<file path="src/rtl/music_pkg.sv">
// ============================================================================
//  Module      : music_pkg
//  Description : Shared types and default sizing for the note sequencer.
//  Revision    : 1.0 - initial release
// ============================================================================
`default_nettype none

package music_pkg;

    localparam int NUM_NOTES_DEF = 8;
    localparam int PERIOD_W_DEF  = 8;
    localparam int DUR_W_DEF     = 4;
    localparam int TICK_DIV_DEF  = 4;
    localparam int GAP_CYC_DEF   = 2;

    typedef enum logic [1:0] {
        ST_IDLE = 2'd0,
        ST_PLAY = 2'd1,
        ST_GAP  = 2'd2,
        ST_DONE = 2'd3
    } state_t;

    typedef struct packed {
        logic [PERIOD_W_DEF-1:0] period;
        logic [DUR_W_DEF-1:0]    dur;
    } note_entry_t;

endpackage

`default_nettype wire

</file>
<file path="src/rtl/music_note_table.sv">
// ============================================================================
//  Module      : music_note_table
//  Description : Note register file; sync write port, combinational read port.
//  Revision    : 1.0 - initial release
// ============================================================================
`default_nettype none

module music_note_table
    import music_pkg::*;
#(
    parameter int NUM_NOTES = NUM_NOTES_DEF,
    parameter int PERIOD_W  = PERIOD_W_DEF,
    parameter int DUR_W     = DUR_W_DEF
) (
    input  logic                         clk,
    input  logic                         rst,
    input  logic                         wr_en,
    input  logic [$clog2(NUM_NOTES)-1:0] wr_addr,
    input  logic [PERIOD_W-1:0]          wr_period,
    input  logic [DUR_W-1:0]             wr_dur,
    input  logic [$clog2(NUM_NOTES)-1:0] rd_addr,
    output logic [PERIOD_W-1:0]          rd_period,
    output logic [DUR_W-1:0]             rd_dur
);

    localparam int IDX_W = $clog2(NUM_NOTES);

    logic [NUM_NOTES-1:0][PERIOD_W-1:0] period_all;
    logic [NUM_NOTES-1:0][DUR_W-1:0]    dur_all;

    for (genvar i = 0; i < NUM_NOTES; i++) begin : g_entry
        logic [PERIOD_W-1:0] period_q, period_d;
        logic [DUR_W-1:0]    dur_q, dur_d;

        always_comb begin
            period_d = period_q;
            dur_d    = dur_q;
            if (wr_en && (wr_addr == IDX_W'(i))) begin
                period_d = wr_period;
                dur_d    = wr_dur;
            end
        end

        always_ff @(posedge clk or negedge rst) begin
            if (!rst) begin
                period_q <= '0;
                dur_q    <= '0;
            end else begin
                period_q <= period_d;
                dur_q    <= dur_d;
            end
        end

        assign period_all[i] = period_q;
        assign dur_all[i]    = dur_q;
    end

    assign rd_period = period_all[rd_addr];
    assign rd_dur    = dur_all[rd_addr];

endmodule

`default_nettype wire

</file>
<file path="src/rtl/music_note_sequencer.sv">
// ============================================================================
//  Module      : music_note_sequencer
//  Description : Steps the note table and drives a tone generator one note
//                at a time, with a silent gap between notes.
//  Revision    : 1.0 - initial release
// ============================================================================
`default_nettype none

module music_note_sequencer
    import music_pkg::*;
#(
    parameter int NUM_NOTES = NUM_NOTES_DEF,
    parameter int PERIOD_W  = PERIOD_W_DEF,
    parameter int DUR_W     = DUR_W_DEF,
    parameter int TICK_DIV  = TICK_DIV_DEF,
    parameter int GAP_CYC   = GAP_CYC_DEF
) (
    input  logic                         clk,
    input  logic                         rst,
    input  logic                         start,
    input  logic                         stop,
    input  logic                         loop,
    input  logic [$clog2(NUM_NOTES):0]   len,
    input  logic                         wr_en,
    input  logic [$clog2(NUM_NOTES)-1:0] wr_addr,
    input  logic [PERIOD_W-1:0]          wr_period,
    input  logic [DUR_W-1:0]             wr_dur,
    output logic [PERIOD_W-1:0]          note_period,
    output logic                         note_valid,
    output logic [$clog2(NUM_NOTES)-1:0] note_idx,
    output logic                         busy,
    output logic                         done
);

    localparam int IDX_W = $clog2(NUM_NOTES);
    localparam int LEN_W = IDX_W + 1;
    localparam int CNT_W = $clog2((2**DUR_W) * TICK_DIV) + 1;

    state_t              state_q, state_d;
    logic                loop_q, loop_d;
    logic [LEN_W-1:0]    len_q, len_d;
    logic [IDX_W-1:0]    idx_q, idx_d;
    logic [PERIOD_W-1:0] period_q, period_d;
    logic [DUR_W-1:0]    dur_q, dur_d;
    logic [CNT_W-1:0]    cnt_q, cnt_d;

    logic [PERIOD_W-1:0] rd_period;
    logic [DUR_W-1:0]    rd_dur;
    logic [LEN_W-1:0]    len_clamped;
    logic [CNT_W-1:0]    play_last;
    logic [CNT_W-1:0]    gap_last;
    logic                last_note;

    // Read address follows the next index so the entry is latched on the PLAY-entry edge
    music_note_table #(
        .NUM_NOTES (NUM_NOTES),
        .PERIOD_W  (PERIOD_W),
        .DUR_W     (DUR_W)
    ) u_table (
        .clk       (clk),
        .rst       (rst),
        .wr_en     (wr_en),
        .wr_addr   (wr_addr),
        .wr_period (wr_period),
        .wr_dur    (wr_dur),
        .rd_addr   (idx_d),
        .rd_period (rd_period),
        .rd_dur    (rd_dur)
    );

    always_comb begin
        len_clamped = (len > LEN_W'(NUM_NOTES)) ? LEN_W'(NUM_NOTES) : len;
        play_last   = CNT_W'(((dur_q == '0) ? 1 : int'(dur_q)) * TICK_DIV - 1);
        gap_last    = CNT_W'(GAP_CYC - 1);
        last_note   = (LEN_W'(idx_q) + LEN_W'(1)) >= len_q;
    end

    always_comb begin
        state_d  = state_q;
        loop_d   = loop_q;
        len_d    = len_q;
        idx_d    = idx_q;
        period_d = period_q;
        dur_d    = dur_q;
        cnt_d    = cnt_q;

        case (state_q)
            ST_IDLE: begin
                if (start && !stop) begin
                    loop_d = loop;
                    len_d  = len_clamped;
                    idx_d  = '0;
                    cnt_d  = '0;
                    if (len_clamped == '0) begin
                        state_d = ST_DONE;
                    end else begin
                        state_d  = ST_PLAY;
                        period_d = rd_period;
                        dur_d    = rd_dur;
                    end
                end
            end
            ST_PLAY: begin
                if (cnt_q == play_last) begin
                    state_d = ST_GAP;
                    cnt_d   = '0;
                end else begin
                    cnt_d = cnt_q + CNT_W'(1);
                end
            end
            ST_GAP: begin
                if (cnt_q == gap_last) begin
                    cnt_d = '0;
                    if (!last_note || loop_q) begin
                        idx_d    = last_note ? '0 : idx_q + IDX_W'(1);
                        state_d  = ST_PLAY;
                        period_d = rd_period;
                        dur_d    = rd_dur;
                    end else begin
                        state_d = ST_DONE;
                    end
                end else begin
                    cnt_d = cnt_q + CNT_W'(1);
                end
            end
            ST_DONE: begin
                state_d = ST_IDLE;
            end
            default: begin
                state_d = ST_IDLE;
            end
        endcase

        // Abort wins over every transition above and keeps the index for display
        if (stop && (state_q != ST_IDLE)) begin
            state_d  = ST_IDLE;
            cnt_d    = '0;
            idx_d    = idx_q;
            period_d = period_q;
            dur_d    = dur_q;
        end
    end

    always_ff @(posedge clk or negedge rst) begin
        if (!rst) begin
            state_q  <= ST_IDLE;
            loop_q   <= 1'b0;
            len_q    <= '0;
            idx_q    <= '0;
            period_q <= '0;
            dur_q    <= '0;
            cnt_q    <= '0;
        end else begin
            state_q  <= state_d;
            loop_q   <= loop_d;
            len_q    <= len_d;
            idx_q    <= idx_d;
            period_q <= period_d;
            dur_q    <= dur_d;
            cnt_q    <= cnt_d;
        end
    end

    assign busy        = (state_q != ST_IDLE);
    assign note_valid  = (state_q == ST_PLAY) && (period_q != '0);
    assign note_period = (state_q == ST_PLAY) ? period_q : '0;
    assign note_idx    = idx_q;
    // An abort during the DONE cycle suppresses the completion pulse
    assign done        = (state_q == ST_DONE) && !stop;

endmodule

`default_nettype wire

</file>
<file path="config.mk">
export PLATFORM = ihp-sg13g2
export DESIGN_NAME = music_note_sequencer
export DESIGN_NICKNAME = d
export VERILOG_FILES = /design/src/rtl/music_pkg.sv /design/src/rtl/music_note_table.sv /design/src/rtl/music_note_sequencer.sv
export SDC_FILE = /design/constraint.sdc
export NUM_CORES = 1
export LEC_CHECK = 0
export BUFFER_PORTS_ARGS = -buffer_cell sg13g2_buf_2
export CORE_MARGIN = 20
export CORE_UTILIZATION = 51
export DETAILED_ROUTE_END_ITERATION = 7
export GPL_ROUTABILITY_DRIVEN = 0
export PLACE_DENSITY = 0.71
export SYNTH_ARGS = -nofsm -noshare
export SYNTH_HDL_FRONTEND = slang
export SYNTH_HIERARCHICAL = 1
export SYNTH_SLANG_ARGS = --single-unit
</file>
<file path="constraint.sdc">
create_clock -name clk -period 2.25 [get_ports clk]
set_clock_uncertainty 0.15 [all_clocks]
set_input_delay 0.225 -clock clk [delete_from_list [all_inputs] [get_ports clk]]
set_output_delay 0.225 -clock clk [all_outputs]
set_load 0.005 [all_outputs]
</file>
Word-level counts from Yosys, hierarchy flattened:

Cells that the tools add are included.

* word-level logic and storage cells: 112
* bits in registers: 125
* input bits: 25
* output and inout port bits: 14

* bitwise logic cells: 1
* magnitude comparators: 3
* add/subtract/negate cells: 4
* mux-type cells: 35
* equal/unequal tests: 19
* reductions and logical operators: 27

Operators with widths (count)
* $mux W8: 6
* $mux W4: 7
* $mux W7: 4
* $bmux W8 S3: 1
* $pmux W7 S3: 1
* $pmux W8 S2: 1
* $mux W3: 5
* $bmux W4 S3: 1
* $eq A3 B3 Y1 const B: 4
* $logic_and A1 B1 Y1: 12
* $mux W2: 6
* $ne A3 B3 Y1 const B: 3
* $logic_not A4 Y1: 2
* $ne A2 B2 Y1 const B: 4
* $pmux W2 S4: 1
* $pmux W4 S2: 1
* $reduce_bool A8 Y1: 1
* $add A7 B1 Y7 const B: 1
* $eq A7 B1 Y1 const B: 1
* $eq A7 B7 Y1: 1
* $sub A6 B1 Y7 const B: 1
* $eq A3 B2 Y1 const B: 2
* $pmux W3 S2: 1
* $reduce_and A6 Y1: 1
* other kinds (17): 21

Longest topological paths before layout:

Gate-level depths: netlist of run 1.

* word-level depth: 13
* gate-level depth with buffers: 11
* gate-level depth less buffers: 9

Modules after synthesis:

The synthesis of run 1 kept the hierarchy.

Modules (own cells, without submodules)
* music_note_table: cells each 257, sequential area each 4702.9 um^2, area each 7983.4 um^2, times used 1
* music_note_sequencer: cells each 189, sequential area each 1420.7 um^2, area each 3095.2 um^2, times used 1

Worst setup path before layout of run 1:

No wires, ideal clock.

* path type: reg-to-reg
* from: register len_q[1]
* to: register period_q[1]
* data arrival time: 1735 ps
* data required time: 1977 ps
* period minus slack after synthesis: 2008 ps
* cell stages (with the launch flop): 12
* path buffers: 2
* slack: 242 ps
* setup time: 123 ps
* cells stage by stage: dfrbpq_1 nor2b_2 nand3_1 a221oi_1 and4_1 a22oi_1 o21ai_1 buf_8 buf_8 mux4_1 mux2_1 mux2_2

* longest elaborated chain between the ends: 12
* elaborated cells on any way between the ends: 17
* classes of those cells: order compare: 1; eq/ne: 1; mux: 12; reduce/logical: 3

Ends and longest elaborated chain
* start, declared: line music_note_sequencer.sv:41 `logic [LEN_W-1:0] len_q, len_d;`
* start signal, assigned: line music_note_sequencer.sv:156 `len_q <= len_d;`
* $ge A4 B4 Y1 (*): line music_note_sequencer.sv:75 `last_note = (LEN_W'(idx_q) + LEN_W'(1)) >= len_q;`
* $logic_not A1 Y1: line music_note_sequencer.sv:114 `if (!last_note || loop_q) begin`
* $logic_or A1 B1 Y1: line music_note_sequencer.sv:114
* $mux W3 (*): line music_note_sequencer.sv:114
* $mux W3 (*): line music_note_sequencer.sv:112 `if (cnt_q == gap_last) begin`
* $pmux W3 S2 (*): line music_note_sequencer.sv:87 `case (state_q)`
* $mux W3 (*): line music_note_sequencer.sv:135 `if (stop && (state_q != ST_IDLE)) begin`
* net idx_d[2]: line music_note_sequencer.sv:42 `logic [IDX_W-1:0] idx_q, idx_d;`
* $bmux W8 S3 (*): line music_note_table.sv:58 `assign rd_period = period_all[rd_addr];`
* $mux W8 (not written as such) (*): line music_note_table.sv:58
* net rd_period[1]: line music_note_sequencer.sv:47 `logic [PERIOD_W-1:0] rd_period;`
* $mux W8 (on tied branches): line music_note_sequencer.sv:114, music_note_sequencer.sv:94
* $mux W8 (on tied branches): line music_note_sequencer.sv:112, music_note_sequencer.sv:89
* $pmux W8 S2 (*): line music_note_sequencer.sv:87
* end signal, assigned: line music_note_sequencer.sv:158 `period_q <= period_d;`
* end, declared: line music_note_sequencer.sv:43 `logic [PERIOD_W-1:0] period_q, period_d;`

The timed path passes the listed nets; every way through them passes the cells marked *. The select of a mux whose other input is x is not followed.
A chain may end at the register's enable or synchronous reset.

Worst setup path in the final report of run 1:

* from: register idx_q[0], in the netlist note_idx[0]
* to: register period_q[2]

* longest elaborated chain between the ends: 13
* elaborated cells on any way between the ends: 20
* classes of those cells: add/sub: 2; order compare: 1; eq/ne: 1; mux: 13; reduce/logical: 3

Ends and longest elaborated chain
* start, declared: line music_note_sequencer.sv:42
* start signal, assigned: line music_note_sequencer.sv:157 `idx_q <= idx_d;`
* $add A3 B1 Y4: line music_note_sequencer.sv:75
* $ge A4 B4 Y1: line music_note_sequencer.sv:75
* $logic_not A1 Y1: line music_note_sequencer.sv:114
* $logic_or A1 B1 Y1: line music_note_sequencer.sv:114
* $mux W3 (*): line music_note_sequencer.sv:114
* $mux W3 (*): line music_note_sequencer.sv:112
* $pmux W3 S2 (*): line music_note_sequencer.sv:87
* $mux W3 (*): line music_note_sequencer.sv:135
* net idx_d[2]: line music_note_sequencer.sv:42
* $bmux W8 S3 (*): line music_note_table.sv:58
* $mux W8 (not written as such) (*): line music_note_table.sv:58
* net rd_period[2]: line music_note_sequencer.sv:47
* $mux W8 (on tied branches): line music_note_sequencer.sv:114, music_note_sequencer.sv:94
* $mux W8 (on tied branches): line music_note_sequencer.sv:112, music_note_sequencer.sv:89
* $pmux W8 S2 (*): line music_note_sequencer.sv:87

Marks and branches as above.

==> summary.md, run 1 <==
| Metric | Value |
|---|---|
| GRT Util Overall | 7.442% |
| Largest net degree at the start of global routing | 17 |
| Post-synth net total | approximately 470 |
| Synthesis Warnings | 4 |
| Crit path max-delay family | multiplexers |
| Share of layout cells above drive strength 1 | 19.22% |
| Setup crit end kind | flip-flop |
| Final Hold Fails | 0 |
| R2r endpoint | period_q[2] |
| Worst-margin pin slew | approximately 470 ps |
| VDD IR max | roughly 4700 uV |
| DP Worst Slack | 51.90 ps |
| Worst-Skew Late Latency | 360 ps |
| Post-synth top area share | 55.27% |
| Fin. max-slew vios | 0 |
| Antenna violations before repair | 0 |
| Failing checks | max-fanout violations |
| Worst Hold Path Cells | 4 |
| Final Power | 7.518 mW |
| Setup TNS | 0 ps |
| Routed Wire Length | 19,050 um |
| Antenna fix cells | 0 |
| Final worst setup slack | 52.05 ps |
| Ranking of synthesized cells by area | dfrbpq_1 (55%), mux2_1 (20%), mux4_1 (8.3%) |
| Die area | 35,110 um2 |
| Final setup fails | 0 |
| Initial Util | a little over half |
| Antenna viol nets, final | 0 |
| Pins over their fanout limit | 1 |
| Avg Inst Size Synth | 24.84 um2 |
| Switching pwr | around 1.3 mW |
| Cell area power density | 559.9 nW/um2 |
| Final std cells w/o fill | about 590 |
| I/O Buffers | 38 |
| Final period util | a little over nine tenths |
| Flop pwr share | 51.3% |
| First-pass GRT wire length | 30,230 um |
| R2R depth | 11 |
| Post-synthesis sequential area ratio | 55.27% |
| Leak | roughly 600 nW |
| CTS Root Cell | buf_8 |
| Max-Cap Viols | 0 |
| Fin crit period | ~2200 ps |
| Reg2reg setup slack | approximately 52 ps |
| Drt drc | 0 |
| CP startpoint kind | flip-flop |
| Yosys cell types | 33 |
| GR Overflow Total | 0 |
| Worst hold slack | 40.32 ps |
| Post-DR vias/cell | between 6 and 7 |
| CP required | 2340 ps |
| Cells after Synth | 446 |
| CTS tree | built |
| Clock sinks | about 130 |
| Max Fclk | 0.4550 GHz |
| Critical path arrival | 2290 ps |
| Die Width | 187.4 um |
| Die height | 187.4 um |
| Row cnt | 38 |
| Cell Area, Synth | ~11,000 um2 |
| CTS max path bufs | 3 |
| CP cell instances | nand2b_1 -> nand3_1 -> a221oi_1 -> and4_1 -> a22oi_1 -> o21ai_1 -> buf_8 -> buf_4 -> mux4_1 -> mux2_1 -> mux2_2 |
| TritonCTS buffer count | 49 |
| Critical path buffer and inverter count | 2 |
| CP max-delay cell | a221oi_1 |
| WL Metal3 | 8562 um |
| Clk slew on worst S/H paths | 20 ps |
| RSZ-0062 raised after global routing | true |
| Metal2 wire length | 9966 um |
| R2R Path Start | note_idx[0] |
| Layout Nets | 612 |
| Max_slew headroom | 81.30% |
| Status | finished with violations |
| Min-delay worst type | primary input to flip-flop |
| Synth Register Bits | 125 |
| Placed Cells | between 500 and 600 |
| Crit Path Category | flip-flop to flip-flop |
| # Taps | 0 |
| Min-Delay Endpoint | state_q[0] |
| Io pins | 39 |
| CP peak stage delay | around 300 ps |
| H-Tree Depth | 5 |
| Sw frac | 17.36% |
| Vias in the first global route | 4,375 |
| Area growth syn-to-layout | 21.19% |
| Clock network fraction of total power | 39.0% |
| DP Wirelength | 13,510 um |
| Hold_sp | start |
| Core Area | around 21,000 um2 |
| Power Internal | 6.212 mW |
| Comb pwr share | roughly a tenth |
| WL per Instance | 32.39 um |
| Critical path peak fanout | 8 |
| WL Metal4 | 519 um |
| Violation count after the first detailed-route iteration | 188 |
| Synth area leader | dfrbpq_1 |
| DR vias | 4,083 |
| Pre-antenna DRT Iters | 4 |
## worst max-delay path by stage
stage	end	startpoint	cells past startpoint	slack [ps]
3_3_place_gp	period_q[2]	len_q[1]	11	120
6_report	period_q[2]	note_idx[0]	11	50
4_1_cts	period_q[2]	len_q[1]	11	40
2_1_floorplan	period_q[1]	len_q[1]	11	240
5_1_grt	period_q[2]	note_idx[0]	11	-100
3_5_place_dp	period_q[2]	len_q[1]	11	50
## state kept, by name, indices dropped and copies added (netlist names)
register,flops
period_q,8
loop_q,1
u_table/g_entry.period_q,64
u_table/g_entry.dur_q,32
dur_q,4
cnt_q,7
state_q,2
note_idx,3
len_q,4
## routing by layer
metal   up-vias  track usage [%]  share of wire [%]
Metal3       78            11.84                 45
Metal2     1940            18.70                 52
Metal5        -                0                  0
Metal4        0                0                2.7
Metal1     2065                -                  -
## cells in the mapped netlist (all sizes together)
cell / instances
dfrbpq: 125
mux2: 124
mux4: 24
buf: 21
o21ai: 17
nand2b: 16
nor2: 16
a21oi: 15
nand2: 13
and2: 9
inv: 8
nand3: 8
nor3: 7
nor2b: 6
a21o: 5
nor4: 5
a22oi: 4
nand3b: 4
or2: 4
or4: 4
or3: 3
xnor2: 3
a221oi: 2
nand4: 2
and4: 1
## kinds of logic after synthesis
family                 count (synthesis)  share of synthesized area (%)
AND/OR/NAND/NOR                       98                          8.533
XOR/XNOR                               3                         0.3931
multiplexers                         148                          28.61
flip-flops                           125                          55.27
buffers and inverters                 29                          3.341
AO/OA/AOI/OAI                         43                          3.847
## power by group through the flow
stage	combinational, mW	clock [mW]	sequential, mW
6_report	0.730	2.93	3.86
5_1_grt	0.793	3.06	3.91
4_1_cts	0.724	2.95	3.87
3_5_place_dp	0.693	0	3.89
3_3_place_gp	0.678	0	3.88
2_1_floorplan	0.544	0	3.78
## through the flow
stage	util (%)	area [um2]
global placement	54.62	11520
detailed placement	54.62	11520
CTS	63.53	13400
floorplan	-	11080
finish	63.64	13430
global route	63.64	13430
## worst min-delay path: stages
cell and delay [ps]:
buf_2 70, mux2_1 110, a22oi_1 70, nor2_1 40
## cell type report
type	count	area, um2
inverters	8	43.55
repair buffers	111	1149
flip-flops and latches	125	6124
multi-input cells	292	4590
fillers	946	7671
clock buffers	49	1504
clock inverters	3	16.33
## timing repair
item,4_1_cts,5_1_grt
gates resized for setup,0,3
setup buffers,0,2
endpoints found under the setup margin,0,11
endpoints found under the hold margin,105,0
hold buffers,22,0
## cell usage in the layout (no fill, tap or decap), types with 5 or more instances in the layout
cell type      netlist  routed
dlygate4sd3_1        0      22
buf_8                8      36
nand3_1              8       8
nor2_2               7       7
nor2b_1              5       5
nand2_1             12      12
mux4_1              24      24
a21o_1               5       5
buf_16               0      16
nor3_1               7       7
and2_1               9       9
mux2_1             121     121
dfrbpq_1           125     125
nor2_1               9       9
buf_2                4      44
buf_1                4      40
nand2b_1            14      13
a21oi_1             15      15
inv_1                8      11
nor4_1               5       5
o21ai_1             17      17
Note: power is estimated with default switching activity, not from simulation.
==> inputs of run 2 (changes only) <==
- PLACE_DENSITY: 0.71 -> 0.74
- clock period: 2.25 -> 2.02 ns (I/O delays scaled with it)
==> summary.md, run 2 (synthesis gave the netlist of run 1 again) <==
| Metric | Value |
|---|---|
| Routed Wire Length | about 20,000 um |
| GR Util Metal4 | less than 1% |
| Cell area power density | 617.4 nW/um2 |
| Worst-margin pin slew | ~340 ps |
| Placed Cells | approximately 520 |
| Final setup fails | 0 |
| Most frequent CP cell | mux2_2 |
| Status | finished with violations |
| R2R Path Start | len_q[1] |
| Commonest non-fill, non-tap cell in the layout | dfrbpq_1 |
| Critical path arrival | 2040 ps |
| Largest net degree at the start of global routing | 17 |
| Max FFs per register | 64 |
| Final Hold Fails | 0 |
| Reg2reg setup slack | 70 ps |
| Metal3 Usage GRT | 11.98% |
| Max_slew headroom | 86.25% |
| First-pass GRT wire length | ~30,000 um |
| DR vias | 4,194 |
| Post-DR vias/cell | 7.002 |
| Max-Cap Viols | 0 |
| Largest Register | u_table/g_entry.period_q |
| DP Worst Slack | -58.08 ps |
| VDD IR max | 4952 uV |
| Final std cells w/o fill | 599 |
| Drt drc | 0 |
| # Taps | 0 |
| CP cell instances | nor2b_2 -> nand3_1 -> a221oi_1 -> buf_2 -> mux2_2 -> a21oi_2 -> nand2b_2 -> buf_8 -> mux4_1 -> mux2_2 -> mux2_2 |
| Antenna viol nets, final | 0 |
| Die height | 187.4 um |
| CP max-delay cell | a221oi_1 |
| Violation count after the first detailed-route iteration | 227 |
| Failing checks | max-fanout violations |
| Layout Nets | 623 |
| Die Width | 187.4 um |
| Leak | 602.4 nW |
| Final period util | 96.49% |
| Core Area | 21,100 um2 |
| CP startpoint kind | flip-flop |
| Die area | 35,110 um2 |
| Setup TNS | 0 ps |
| GR Overflow Total | 0 |
| CTS tree | built |
| Min-Delay Endpoint | u_table/g_entry[0].period_q[7] |
| R2R depth | 11 |
| Post-route cell area | 13,660 um2 |
| Io pins | 39 |
| Worst Hold Path Cells | 4 |
| Vias in the first global route | around 4,400 |
| H-Tree Depth | 5 |
| WL per Instance | ~33 um |
| Critical path peak fanout | 8 |
| Crit Path Category | flip-flop to flip-flop |
| Setup crit end kind | flip-flop |
| Busiest layer in global routing | Metal2 |
| CTS max path bufs | 3 |
| WL Metal4 | 504 um |
| Final core occ | 64.77% |
| CP peak stage delay | roughly 200 ps |
| Most frequent cells in the layout | dfrbpq_1 (122), mux2_1 (119), buf_2 (48), buf_1 (42), buf_8 (39) |
| Grt Metal2 use | 18.81% |
| I/O Buffers | 38 |
| Metal2 wire length | about 10,000 um |
| Worst-Skew Late Latency | ~370 ps |
| GRT Util Overall | 7.525% |
| Final Power | 8.436 mW |
| Final worst setup slack | 70.89 ps |
| Area growth syn-to-layout | 23.34% |
| Pre-antenna DRT Iters | 4 |
| Antenna fix cells | 0 |
| Placement Cell Area | 11,630 um2 |
| Fin. max-slew vios | 0 |
| Share of layout cells above drive strength 1 | 21.70% |
| WL Metal3 | between 8000 and 9000 um |
| Max Fclk | 0.5131 GHz |
| Layout filler cell count | a little under 900 |
| CP required | 2120 ps |
| Pins over their fanout limit | 1 |
| Hold_sp | wr_addr[0] |
| Fin crit period | 1949 ps |
| R2r endpoint | period_q[1] |
| Initial Util | 52.51% |
| DP Wirelength | 13,350 um |
| Clock sinks | about 130 |
| Row cnt | 38 |
| Antenna violations before repair | 0 |
| Worst hold slack | 47.67 ps |
| CTS Root Cell | buf_8 |
| TritonCTS buffer count | 49 |
| RSZ-0062 raised after global routing | true |
| Min-delay worst type | primary input to flip-flop |
| Clk slew on worst S/H paths | 20 ps |
| Regs by FF count | u_table/g_entry.period_q x64, u_table/g_entry.dur_q x32, period_q x8 |
[run 2: cell count changes in the layout (fill, tap and decap cells not counted), sizes merged]
cell | previous run | this run
buf | 138 | 149
[run 2: power breakdown]
| part | internal (mW) | switching, mW |
|---|---|---|
| registers | 4.05 | 0.242 |
| clock network | 2.35 | 0.961 |
| logic | 0.534 | 0.303 |
| total | 6.93 | 1.51 |
[run 2: how the worst max path moves through the flow]
| stage | slack [ps] | from | end | depth (start not counted) |
|---|---|---|---|---|
| floorplan | 10 | len_q[1] | period_q[1] | 11 |
| detailed placement | -60 | len_q[1] | period_q[0] | 11 |
| finish | 70 | len_q[1] | period_q[1] | 11 |
| CTS | 6 | len_q[1] | period_q[1] | 11 |
| global route | -50 | len_q[1] | period_q[1] | 11 |
| global placement | -20 | len_q[1] | period_q[0] | 11 |
[run 2: cell type report]
class	instances	area (um2)	area share (%)
clock buffer	49	1504	11.01
sequential	125	6129	44.85
clock inverter	3	16.33	0.1195
timing repair buffer	122	1361	9.959
multi-input combinational	292	4610	33.74
inverter	8	43.55	0.3187
[run 2: worst max-delay path, delay by kind of cell, from the launching register on]
kind	cells	cell delay, ps
AOI/OAI and AO/OA	2	280
DFF	1	190
buffers and inverters	2	260
and+or+nand+nor	3	320
muxes	4	640
[run 2: layer usage]
metal / up-vias / part of all wire (%)
Metal1: 2077 / -
Metal3: 97 / 44
Metal4: 4 / 2.6
Metal2: 2016 / 53
Metal5: - / 0.087
[run 2: timing repair]
| action | CTS | global route |
|---|---|---|
| pin swaps | 2 | 5 |
| endpoints found under the setup margin | 12 | 12 |
| resized for setup | 4 | 16 |
| setup buffers | 2 | 2 |
| endpoints found under the hold margin | 106 | 0 |
| hold buffers | 22 | 0 |
==> inputs of run 3 (changes only) <==
- CORE_ASPECT_RATIO: unset -> 0.7
- GPL_TIMING_DRIVEN: unset -> 0
==> summary.md, run 3 (synthesis gave the netlist of run 1 again) <==
| Metric | Value |
|---|---|
| Final setup fails | 12 |
| Regs by FF count | u_table/g_entry.period_q x64, u_table/g_entry.dur_q x32, period_q x8 |
| Pre-antenna DRT Iters | 4 |
| Flop pwr share | 50.8% |
| DR vias | between 4,000 and 5,000 |
| # Taps | 0 |
| Post-DR vias/cell | 6.856 |
| Max FFs per register | 64 |
| CP cell instances | nor2b_2 -> nand3_1 -> a221oi_1 -> buf_2 -> and4_1 -> a22oi_1 -> o21ai_1 -> buf_8 -> buf_16 -> buf_16 -> mux4_1 -> mux2_1 -> mux2_1 |
| Min-Delay Endpoint | u_table/g_entry[0].period_q[7] |
| Cell area power density | roughly 610 nW/um2 |
| Final period util | 110.6% |
| Row cnt | 31 |
| Most frequent cells in the layout | mux2_1 (121), dfrbpq_1 (121), buf_1 (45), buf_2 (43), buf_8 (43) |
| H-Tree Depth | 5 |
| DP Worst Slack | -673.5 ps |
| Die area | 35,300 um2 |
| Multi-input logic area | 4601 um2 |
| Clock network fraction of total power | 39.0% |
| Area growth syn-to-layout | 25.24% |
| WL per Instance | 35.90 um |
| Final worst setup slack | -214.7 ps |
| Core Area | 20,590 um2 |
| Power Internal | about 7 mW |
| CP max-delay cell | mux4_1 |
| Drt drc | 0 |
| R2r endpoint | dur_q[2] |
| Die Width | roughly 220 um |
| Post-route cell area | 13,870 um2 |
| Setup crit end kind | flip-flop |
| Critical path buffer and inverter count | 4 |
| Max Fclk | 0.4475 GHz |
| CTS tree | built |
| Clk slew on worst S/H paths | 20 ps |
| R2R Path Start | note_idx[1] |
| CTS max path bufs | 3 |
| VDD IR max | 5010 uV |
| Final core occ | 67.40% |
| Comb pwr share | 10.2% |
| GR Overflow Total | 0 |
| TritonCTS buffer count | 49 |
| Clock sinks | 125 |
| RSZ-0062 raised after global routing | true |
| Vias in the first global route | 4,632 |
| Layout filler cell count | 829 |
| Largest Register | u_table/g_entry.period_q |
| Critical path arrival | 2330 ps |
| Min-delay worst type | primary input to flip-flop |
| Final Hold Fails | 0 |
| CTS Root Cell | buf_8 |
| Largest net degree at the start of global routing | 17 |
| Layout Nets | about 630 |
| GRT Util Overall | under 10% |
| I/O Buffers | 38 |
| Reg2reg setup slack | -210 ps |
| CP peak stage delay | ~240 ps |
| Worst-Skew Late Latency | 370 ps |
| DP Wirelength | 15,160 um |
| Switching pwr | 1.522 mW |
| Worst Hold Path Cells | 4 |
| Io pins | 39 |
| Critical path peak fanout | 8 |
| Worst hold slack | 21.15 ps |
| Pins over their fanout limit | 1 |
| Sw frac | 17.98% |
| CP required | 2110 ps |
| First-pass GRT wire length | 33,720 um |
| Status | finished with violations |
| Initial Util | 53.82% |
| Worst Setup SP | note_idx[1] |
| Antenna fix cells | 0 |
| Final Power | 8.460 mW |
| Reg area | 6131 um2 |
| Fin. max-slew vios | 0 |
| Failing checks | max-fanout violations, negative setup slack |
| Violation count after the first detailed-route iteration | 204 |
| Share of layout cells above drive strength 1 | 22.33% |
| Crit path max-delay family | multiplexers |
| Leak | 562.7 nW |
| Antenna viol nets, final | 0 |
| Max-Cap Viols | 0 |
| CP startpoint kind | flip-flop |
| Die height | 163.3 um |
| R2R depth | 13 |
| Max_slew headroom | 86.17% |
| Placement Cell Area | ~12,000 um2 |
| Worst-margin pin slew | 346.7 ps |
| Routed Wire Length | 21,860 um |
| Hold_sp | wr_addr[0] |
| Crit Path Category | flip-flop to flip-flop |
| Antenna violations before repair | 0 |
| Fin crit period | approximately 2200 ps |
==> run 3: changes by cell type in the layout (fill, tap and decap cells not counted), moves of 2 or more <==
cell    change
mux2_1      +2
buf_2       -5
buf_8       +4
buf_4       +8
mux2_2      -2
buf_1       +3
==> run 3: what timing repair did <==
action	4_1_cts	5_1_grt
hold buffers	21	0
setup buffers	13	2
setup endpoints to repair	12	12
pin swaps	6	1
hold endpoints to repair	104	0
gates resized for setup	28	4
==> run 3: metal layers <==
layer / vias up / track usage (%) / wire (um)
Metal1: 2110 / - / -
Metal2: 1997 / 19.82 / 10900
Metal3: 66 / 14.51 / 10610
Metal4: 2 / 0.03848 / 345
Metal5: - / 0 / 4
==> run 3: final cells by class <==
cell class	count	share of cell area, %
flip-flops and latches	125	44.19
multi-input cells	292	33.16
clock buffers	49	10.84
repair buffers	111	8.657
plain buffers	21	2.707
inverters	8	0.3269
clock inverters	3	0.1177
==> run 3: tightest hold or removal path: stages <==
cell and delay [ps]:
buf_2 70, nor2_2 40, nand2b_2 60, mux2_1 100
==> run 3: power groups by stage <==
stage | sequential, mW | combinational, mW | clock, mW
global route | 4.34 | 0.941 | 3.43
detailed placement | 4.30 | 0.809 | 0
floorplan | 4.21 | 0.606 | 0
CTS | 4.29 | 0.858 | 3.30
global placement | 4.29 | 0.764 | 0
finish | 4.30 | 0.866 | 3.30
==> run 3: worst max-delay path by stage <==
stage          depth (start not counted)          end
5_1_grt                               13     dur_q[2]
6_report                              13     dur_q[2]
3_5_place_dp                          12     dur_q[0]
2_1_floorplan                         11  period_q[1]
3_3_place_gp                           9     dur_q[0]
4_1_cts                               13     dur_q[2]
==> run 3: per-stage QoR <==
stage	TNS [ps]	std cells
after floorplan	0	446
after global placement	-7306	484
after detailed placement	-7179	521
after CTS	-535.2	607
after global routing	-3165	609
final	-2149	609
